**config.mk**
```make
export PLATFORM = ihp-sg13g2
export DESIGN_NAME = pixel_plot_sink
export DESIGN_NICKNAME = d
export VERILOG_FILES = /design/src/rtl/pixel_plot_sink.sv
export SDC_FILE = /design/constraint.sdc
export NUM_CORES = 1
export LEC_CHECK = 0
export ABC_CLOCK_PERIOD_IN_PS = 1700
export BUFFER_PORTS_ARGS = -buffer_cell sg13g2_buf_2
export CAP_MARGIN = 20
export CELL_PAD_IN_SITES_DETAIL_PLACEMENT = 0
export CELL_PAD_IN_SITES_GLOBAL_PLACEMENT = 2
export CORE_UTILIZATION = 35
export CTS_CLUSTER_DIAMETER = 50
export DETAILED_ROUTE_END_ITERATION = 12
export GPL_TIMING_DRIVEN = 0
export PLACE_DENSITY = 0.65
export SLEW_MARGIN = 5
export SYNTH_ARGS = -nofsm -noshare
export SYNTH_HDL_FRONTEND = slang
export SYNTH_SLANG_ARGS = --single-unit
```
**constraint.sdc**
```tcl
create_clock -name clk -period 1.7 [get_ports clk]
set_input_delay 0.255 -clock clk [delete_from_list [all_inputs] [get_ports clk]]
set_output_delay 0.255 -clock clk [all_outputs]
set_load 0.01 [all_outputs]
```
**src/rtl/pixel_plot_sink.sv**
```systemverilog
// pixel_plot_sink
// Buffers pixel writes from a drawing engine in a small FIFO and streams them
// to a frame memory, one write per cycle when the memory is ready. It can also
// fill the whole screen with BG_COLOUR on request. Pixels outside the screen
// are discarded and counted.
//
// Ports
//   clk         system clock, all state on the rising edge
//   resetn      asynchronous active-low reset
//   in_valid    pixel write request            in_ready  sink accepts this cycle
//   in_x/in_y   pixel coordinates (8 bits)     in_colour 9-bit colour (3/3/3)
//   clear_req   single-cycle request for a screen clear
//   mem_ready   frame memory accepts a write this cycle
//   plot        registered write strobe; vga_x/vga_y/vga_colour registered write data
//   busy        FIFO non-empty, clear pending, or clear running
//   clear_done  one-cycle pulse after the last clear write
//   drop_count  saturating count of discarded off-screen pixels
module pixel_plot_sink #(
  parameter int         FIFO_DEPTH = 4,
  parameter int         X_MAX      = 160,
  parameter int         Y_MAX      = 120,
  parameter logic [8:0] BG_COLOUR  = 9'h000
) (
  input  logic       clk,
  input  logic       resetn,
  input  logic       in_valid,
  input  logic [7:0] in_x,
  input  logic [7:0] in_y,
  input  logic [8:0] in_colour,
  output logic       in_ready,
  input  logic       clear_req,
  input  logic       mem_ready,
  output logic       plot,
  output logic [7:0] vga_x,
  output logic [7:0] vga_y,
  output logic [8:0] vga_colour,
  output logic       busy,
  output logic       clear_done,
  output logic [7:0] drop_count
);

  localparam int AW = (FIFO_DEPTH > 1) ? $clog2(FIFO_DEPTH) : 1;
  localparam int CW = AW + 1;
  localparam logic [CW-1:0] DEPTH_C  = CW'(FIFO_DEPTH);
  localparam logic [CW-1:0] CNT_ONE  = CW'(1);
  localparam logic [AW-1:0] PTR_ONE  = AW'(1);
  // 9-bit limits so a screen width of 256 still compares correctly
  localparam logic [8:0]    X_LIM    = 9'(X_MAX);
  localparam logic [8:0]    Y_LIM    = 9'(Y_MAX);
  localparam logic [7:0]    X_LAST   = 8'(X_MAX - 1);
  localparam logic [7:0]    Y_LAST   = 8'(Y_MAX - 1);

  typedef enum logic [0:0] {
    ST_RUN   = 1'b0,
    ST_CLEAR = 1'b1
  } state_t;

  state_t          state_r;
  state_t          state_nxt_s;
  logic [24:0]     fifo_mem_r [FIFO_DEPTH];
  logic [AW-1:0]   wr_ptr_r;
  logic [AW-1:0]   rd_ptr_r;
  logic [CW-1:0]   count_r;
  logic            pending_r;
  logic [7:0]      cx_r;
  logic [7:0]      cy_r;
  logic [24:0]     head_s;
  logic            fifo_empty_s;
  logic            fifo_full_s;
  logic            in_range_s;
  logic            accept_s;
  logic            push_s;
  logic            drop_s;
  logic            pop_s;
  logic            clr_write_s;
  logic            clr_last_s;

  assign fifo_empty_s = (count_r == {CW{1'b0}});
  assign fifo_full_s  = (count_r == DEPTH_C);
  assign head_s       = fifo_mem_r[rd_ptr_r];

  // resetn is folded in because state_r already reads RUN while reset is held
  assign in_ready   = resetn & (state_r == ST_RUN) & ~fifo_full_s & ~pending_r;
  assign in_range_s = ({1'b0, in_x} < X_LIM) && ({1'b0, in_y} < Y_LIM);
  assign accept_s   = in_valid & in_ready;
  assign push_s     = accept_s & in_range_s;
  assign drop_s     = accept_s & ~in_range_s;
  assign busy       = ~fifo_empty_s | pending_r | (state_r == ST_CLEAR);

  // Next-state logic and per-cycle write decisions
  always_comb begin
    state_nxt_s = state_r;
    pop_s       = 1'b0;
    clr_write_s = 1'b0;
    clr_last_s  = 1'b0;
    case (state_r)
      ST_RUN: begin
        if (!fifo_empty_s && mem_ready) begin
          pop_s = 1'b1;
        end else begin
          pop_s = 1'b0;
        end
        // queued pixels always drain before the clear starts
        if (pending_r && fifo_empty_s) begin
          state_nxt_s = ST_CLEAR;
        end else begin
          state_nxt_s = ST_RUN;
        end
      end
      ST_CLEAR: begin
        if (mem_ready) begin
          clr_write_s = 1'b1;
          if ((cx_r == X_LAST) && (cy_r == Y_LAST)) begin
            clr_last_s  = 1'b1;
            state_nxt_s = ST_RUN;
          end else begin
            clr_last_s  = 1'b0;
            state_nxt_s = ST_CLEAR;
          end
        end else begin
          clr_write_s = 1'b0;
          state_nxt_s = ST_CLEAR;
        end
      end
      default: begin
        state_nxt_s = ST_RUN;
      end
    endcase
  end

  // State register
  always_ff @(posedge clk or negedge resetn) begin
    if (!resetn) begin
      state_r <= ST_RUN;
    end else begin
      state_r <= state_nxt_s;
    end
  end

  // Clear-pending flag; requests while pending or clearing are ignored
  always_ff @(posedge clk or negedge resetn) begin
    if (!resetn) begin
      pending_r <= 1'b0;
    end else if (clr_last_s) begin
      pending_r <= 1'b0;
    end else if (clear_req && !pending_r) begin
      pending_r <= 1'b1;
    end else begin
      pending_r <= pending_r;
    end
  end

  // Clear raster position, row-major
  always_ff @(posedge clk or negedge resetn) begin
    if (!resetn) begin
      cx_r <= 8'd0;
      cy_r <= 8'd0;
    end else if (state_r == ST_RUN) begin
      if (state_nxt_s == ST_CLEAR) begin
        cx_r <= 8'd0;
        cy_r <= 8'd0;
      end else begin
        cx_r <= cx_r;
        cy_r <= cy_r;
      end
    end else if (clr_write_s) begin
      if (cx_r == X_LAST) begin
        cx_r <= 8'd0;
        cy_r <= cy_r + 8'd1;
      end else begin
        cx_r <= cx_r + 8'd1;
        cy_r <= cy_r;
      end
    end else begin
      cx_r <= cx_r;
      cy_r <= cy_r;
    end
  end

  // FIFO storage; contents need no reset since pointers define validity
  always_ff @(posedge clk) begin
    if (push_s) begin
      fifo_mem_r[wr_ptr_r] <= {in_x, in_y, in_colour};
    end
  end

  // FIFO pointers and occupancy; push and pop may share an edge
  always_ff @(posedge clk or negedge resetn) begin
    if (!resetn) begin
      wr_ptr_r <= {AW{1'b0}};
      rd_ptr_r <= {AW{1'b0}};
      count_r  <= {CW{1'b0}};
    end else begin
      if (push_s) begin
        wr_ptr_r <= wr_ptr_r + PTR_ONE;
      end
      if (pop_s) begin
        rd_ptr_r <= rd_ptr_r + PTR_ONE;
      end
      case ({push_s, pop_s})
        2'b10:   count_r <= count_r + CNT_ONE;
        2'b01:   count_r <= count_r - CNT_ONE;
        default: count_r <= count_r;
      endcase
    end
  end

  // Registered frame-memory write port and clear completion pulse
  always_ff @(posedge clk or negedge resetn) begin
    if (!resetn) begin
      plot       <= 1'b0;
      vga_x      <= 8'd0;
      vga_y      <= 8'd0;
      vga_colour <= 9'd0;
      clear_done <= 1'b0;
    end else begin
      clear_done <= clr_last_s;
      if (pop_s) begin
        plot       <= 1'b1;
        vga_x      <= head_s[24:17];
        vga_y      <= head_s[16:9];
        vga_colour <= head_s[8:0];
      end else if (clr_write_s) begin
        plot       <= 1'b1;
        vga_x      <= cx_r;
        vga_y      <= cy_r;
        vga_colour <= BG_COLOUR;
      end else begin
        plot <= 1'b0;
      end
    end
  end

  // Saturating count of discarded off-screen pixels
  always_ff @(posedge clk or negedge resetn) begin
    if (!resetn) begin
      drop_count <= 8'd0;
    end else if (drop_s && (drop_count != 8'hFF)) begin
      drop_count <= drop_count + 8'd1;
    end else begin
      drop_count <= drop_count;
    end
  end

endmodule

```
==> out/results.tsv, run 1 <==
metric	value	unit
hold_class	primary input to flop	
ys.warnings.count	1	
synth_ff_type	dfrbpq_1	
dieHeight	231	um
clk_latency	0.37	ns
drc	0	
layout_setup_ws	0.0820	ns
synthToLayoutAreaGrowth	23.9	%
postRouteAntennaNets	0	
antenna_found_initial	0	
grt_pass1_vias	5436	
critPathMostFrequentCell	buf_8	
yosysTopAreaCellShare	0.581	
reg2reg_from	state_r$_DFF_PN0_	
num_rows	51	
start_kind	flop	
cts_root_buf	buf_8	
final_cell_area	0.0167	mm2
drv_fanout	1	
synth-seq-cells	160	
cts_tree	built	
required	1.95	ns
start_util	0.357	
die_area	0.0535	mm2
min_period	1.62	ns
drive_above_1_share	0.197	
ys_types	35	
setup-violations-final	0	
viasPerCell	5.94	
min_from	clear_req	
place_congestion	0.474	
post-route-period-util	0.952	
grt_pass1_wl	40800	um
drtIter0Drc	308	
wl_per_cell	32.2	um
dp_cells	768	
fillers	2175	
nets	853	
clock_sinks	160	
wl	26500	um
p_per_area	589	mW/mm2
coreArea	0.0378	mm2
rsz0062_at_grt	no	
die_width	231	um
cp_slowest_stage_delay	0.19	ns
tightest_slew	0.355	ns
cts.path.max_buffers	3	
seq_area_frac_synth	0.581	
fin_setup_tns	0	ns
final_cell_mix	dfrbpq_1, mux2_1, tiehi, buf_2, buf_8	
crit_path_max_fanout	8	
path_class	flop to flop	
n_antenna_cell	0	
pre_cts_slack	-0.812	ns
cts_made_buffers	49	
slew_violations	0	
end_kind	flop	
leakage	1430	nW
cp.arrival	1.87	ns
clkSlewWorstSetupHoldPaths	0.03	ns
tap-cell-count	0	
vias	4876	
finalPower	0.00984	W
grt_util_all_layers	0.0677	
clock_skew	0.00759	ns
portBuffers	66	
final_common_cell	dfrbpq_1	
status	complete, but fails checks	
grt_max_degree	17	
grt_overflow	0	
worstPathCellList	buf_8 -> buf_4 -> nor2_2 -> and3_2 -> and4_1 -> buf_8 -> nand3b_1 -> buf_8 -> buf_16 -> buf_4 -> mux2_1	
ios	67	
critPathBufInv	6	
placed_area	0.0151	mm2
worstSetupStartpoint	state_r$_DFF_PN0_	
synthCells	568	
dr.pass1.iters	6	
yosysTopAreaCell	dfrbpq_1	
vdd_drop_max	0.00552	V
hpwl	19800	um
htree_levels	5	
syn_avg_cell_area	23.8	um2
hold_viol_final	0	
syn_area	0.0135	mm2
synth_area_leaders	dfrbpq_1, mux2_1, mux4_1, nand2_1, o21ai_1	
maxCapViolCount	0	
instances_no_fill	821	
path_delay_family	buffers and inverters	
fmax	0.618	GHz
relSlewSlack	0.859	
slowest_stage	dfrbpq_1	
violations	fanout limit	
## layer usage
layer / share of wire / wire (um) / up-vias / track usage
Metal5: 0.0012 / 31 / - / 0
Metal1: - / - / 2580 / -
Metal4: 0.016 / 420 / 3 / 0
Metal2: 0.52 / 13800 / 2258 / 0.164
Metal3: 0.46 / 12200 / 35 / 0.112
## area by class of cell
class                           instances  area, um2  area share
Sequential cell                       160       7840       0.469
Multi-Input combinational cell        341       4860       0.291
Clock buffer                           49       1500      0.0900
Timing Repair Buffer                  106       1000      0.0600
Tie cell                              100        726      0.0434
Buffer                                 42        659      0.0394
Inverter                               23        125     0.00749
## cell usage after synthesis, types with 5 or more instances
| library cell | number |
|---|---|
| mux4_1 | 25 |
| nand4_1 | 11 |
| inv_1 | 23 |
| buf_8 | 8 |
| buf_4 | 7 |
| and2_1 | 15 |
| buf_2 | 6 |
| nand2b_1 | 8 |
| nor2_1 | 26 |
| and4_1 | 5 |
| nor2b_1 | 9 |
| nand3_1 | 17 |
| o21ai_1 | 22 |
| a21oi_1 | 20 |
| and3_1 | 5 |
| nand2_1 | 29 |
| mux2_1 | 101 |
| nor3_1 | 7 |
| xnor2_1 | 9 |
| xor2_1 | 7 |
| buf_1 | 18 |
| a22oi_1 | 10 |
| dfrbpq_1 | 160 |
## power by group
group / internal, W / total [W] / switching, W
combinational: 0.000214 / 0.000462 / 0.000248
sequential: 0.00525 / 0.00532 / 0.0000665
clock: 0.00279 / 0.00406 / 0.00127
total: 0.00825 / 0.00984 / 0.00159
## state kept, by name, indices dropped and copies added (netlist names)
signal and count:
cx_r 8, rd_ptr_r 2, drop_count 8, vga_colour 9, cy_r 8, vga_y 8
state_r 1, pending_r 1, fifo_mem_r 100, plot 1, clear_done 1, vga_x 8
wr_ptr_r 2, count_r 3
## metrics by stage
step / utilization / hold slack, ns
global placement: 0.392 / 0.264
floorplan: - / 0.254
global route: 0.443 / 0.0497
detailed placement: 0.399 / 0.266
CTS: 0.441 / 0.0342
finish: 0.443 / 0.0641
## kinds of logic after synthesis
kind of cell,synth area share
AO/OA/AOI/OAI,0.0395
XOR/XNOR,0.0172
buffers and inverters,0.0580
flip-flops,0.581
multiplexers,0.206
other,0.000538
AND/OR/NAND/NOR,0.0974
## timing repair
action | in CTS | in global routing
hold buffers | 0 | 0
setup endpoints to repair | 94 | 69
setup buffers | 2 | 4
resized for setup | 25 | 7
pin swaps | 1 | 1
## worst paths after layout
kind | slack, ns | cells past startpoint | end
worst max register to register | 0.08 | 11 | fifo_mem_r[2][9]$_DFFE_PP_
max in group asynchronous | 0.93 | 4 | count_r[0]$_DFFE_PN0P_
worst max-delay path | 0.08 | 11 | fifo_mem_r[2][9]$_DFFE_PP_
worst min-delay path | 0.06 | 3 | pending_r$_DFFE_PN0P_
min in group asynchronous | 0.17 | 1 | vga_colour[7]$_DFFE_PN0P_
worst min register to register | 0.27 | 1 | fifo_mem_r[2][16]$_DFFE_PP_
## tightest hold or removal path, cell delays in order
cell	delay, ns
buf_2	0.06
nor2_1	0.06
nor2_1	0.03
Power figures use the tool's default switching activity.
==> run 2, diff against run 1 <==
- GPL_TIMING_DRIVEN: 0 -> 1
==> out/results.tsv, run 2 (synthesized netlist as in run 1, its figures left out) <==
metric	value	unit
fillers	2213	
setup-violations-final	0	
wl_metal2	13000	um
p_int	0.00824	W
grt_pass1_wl	38400	um
drtIter0Drc	157	
htree_levels	5	
die_width	231	um
num_rows	51	
min_from	clear_req	
postRouteAntennaNets	0	
instances_no_fill	798	
slowest_stage	and3_1	
place_congestion	0.477	
clock_sinks	160	
wl_metal3	11500	um
cts_root_buf	buf_8	
cts_made_buffers	49	
wl	24700	um
clkSlewWorstSetupHoldPaths	0.03	ns
tightest_slew	0.319	ns
power_frac_seq	0.544	
cp.arrival	1.79	ns
required	1.95	ns
antenna_found_initial	0	
portBuffers	66	
r2r_end	fifo_mem_r[1][7]$_DFFE_PP_	
vias	4733	
synthToLayoutAreaGrowth	20.5	%
hold_viol_final	0	
dr.pass1.iters	4	
n_antenna_cell	0	
r2r_cells	6	
hold_class	primary input to flop	
min_period	1.54	ns
final_common_cell	dfrbpq_1	
coreArea	0.0378	mm2
grt_util_all_layers	0.0627	
cts_hold_buf	0	
maxCapViolCount	0	
placed_area	0.0148	mm2
reg_top3	fifo_mem_r: 100 flops, vga_colour: 9 flops	
ios	67	
hold_path_depth	3	
worstPathCellList	nor2_2 -> and3_2 -> and4_1 -> and3_1 -> buf_4 -> mux2_1	
status	complete, but fails checks	
dieHeight	231	um
final_cell_mix	dfrbpq_1, mux2_1, tiehi, buf_2	
viasPerCell	5.93	
reg2reg_slack	0.16	ns
fmax	0.647	GHz
violations	fanout limit	
drive_above_1_share	0.174	
die_area	0.0535	mm2
cts_tree	built	
slew_violations	0	
largest_reg_flops	100	
cp_slowest_stage_delay	0.31	ns
leakage	1450	nW
route.metal4.wl	77	um
pwr-share-clk	0.412	
relSlewSlack	0.873	
clk_latency	0.37	ns
pre_cts_slack	-0.0330	ns
final_cell_area	0.0163	mm2
switching_power	0.00155	W
grt_pass1_vias	5307	
rsz0062_at_grt	no	
p_per_area	603	mW/mm2
cts_resized	0	
clock_skew	0.00510	ns
dp_cells	749	
tap-cell-count	0	
grt_overflow	0	
wl_per_cell	31.0	um
vdd_drop_max	0.00895	V
top_register	fifo_mem_r	
layout_setup_ws	0.156	ns
switching_share	0.158	
nets	830	
postCtsSetupRepairBufs	0	
end_kind	flop	
drc	0	
reg2reg_from	state_r$_DFF_PN0_	
grt_max_degree	17	
comb_power_share	0.044	
final_core_util	0.431	
start_kind	flop	
hpwl	18600	um
drv_fanout	1	
start_util	0.357	
crit_path_max_fanout	8	
post-route-period-util	0.908	
cts.path.max_buffers	3	
path_class	flop to flop	
min_to	pending_r$_DFFE_PN0P_	
-- run 2: cell count changes in the layout (fill, tap and decap cells not counted) --
cell / change
buf_2: -6
buf_4: -9
buf_16: -4
buf_8: -4
-- run 2: worst max path at each step --
| stage | start | endpoint | slack [ns] | depth (start not counted) |
|---|---|---|---|---|
| detailed placement | in_x[6] | fifo_mem_r[1][7]$_DFFE_PP_ | -0.03 | 7 |
| floorplan | in_x[6] | fifo_mem_r[1][10]$_DFFE_PP_ | 0.38 | 8 |
| global route | state_r$_DFF_PN0_ | fifo_mem_r[1][21]$_DFFE_PP_ | 0.05 | 6 |
| CTS | state_r$_DFF_PN0_ | fifo_mem_r[1][7]$_DFFE_PP_ | 0.13 | 6 |
| global placement | in_x[6] | fifo_mem_r[1][5]$_DFFE_PP_ | 0.01 | 7 |
| finish | state_r$_DFF_PN0_ | fifo_mem_r[1][7]$_DFFE_PP_ | 0.16 | 6 |
-- run 2: routing by layer --
layer	global-route usage	part of all wire	up-vias
Metal1	-	-	2533
Metal2	0.149	0.53	2170
Metal3	0.106	0.47	26
Metal4	0	0.0031	4
Metal5	0	0.0015	-
-- run 2: cell type report --
cell class	count	area (um2)	share of cell area
inverter	23	125	0.00770
clock buffer	49	1500	0.0925
tie	100	726	0.0446
sequential	160	7840	0.482
timing repair buffer	125	1200	0.0739
multi-input combinational	341	4860	0.299
-- run 2: worst max-delay path, delay by kind of cell (launching register included) --
family	cells	cell delay, ns
AND/OR/NAND/NOR	4	0.81
multiplexers	1	0.17
buffers and inverters	1	0.21
flip-flops	1	0.22
-- run 2: power groups by stage --
stage                     Clock (W)  Combinational (W)  Sequential, W
final                       0.00403           0.000431        0.00533
after detailed placement          0           0.000434        0.00538
after global routing        0.00425           0.000482        0.00535
after floorplan                   0           0.000256        0.00536
after global placement            0           0.000432        0.00537
after CTS                   0.00409           0.000436        0.00533
-- run 2: metrics by stage --
| stage | setup TNS, ns | power, W | hold WS, ns |
|---|---|---|---|
| 6_report | 0 | 0.00980 | 0.0621 |
| 4_1_cts | 0 | 0.00986 | 0.0389 |
| 5_1_grt | 0 | 0.0101 | 0.0489 |
| 3_5_place_dp | -0.381 | 0.00581 | 0.269 |
| 3_3_place_gp | 0 | 0.00580 | 0.265 |
| 2_1_floorplan | 0 | 0.00562 | 0.254 |
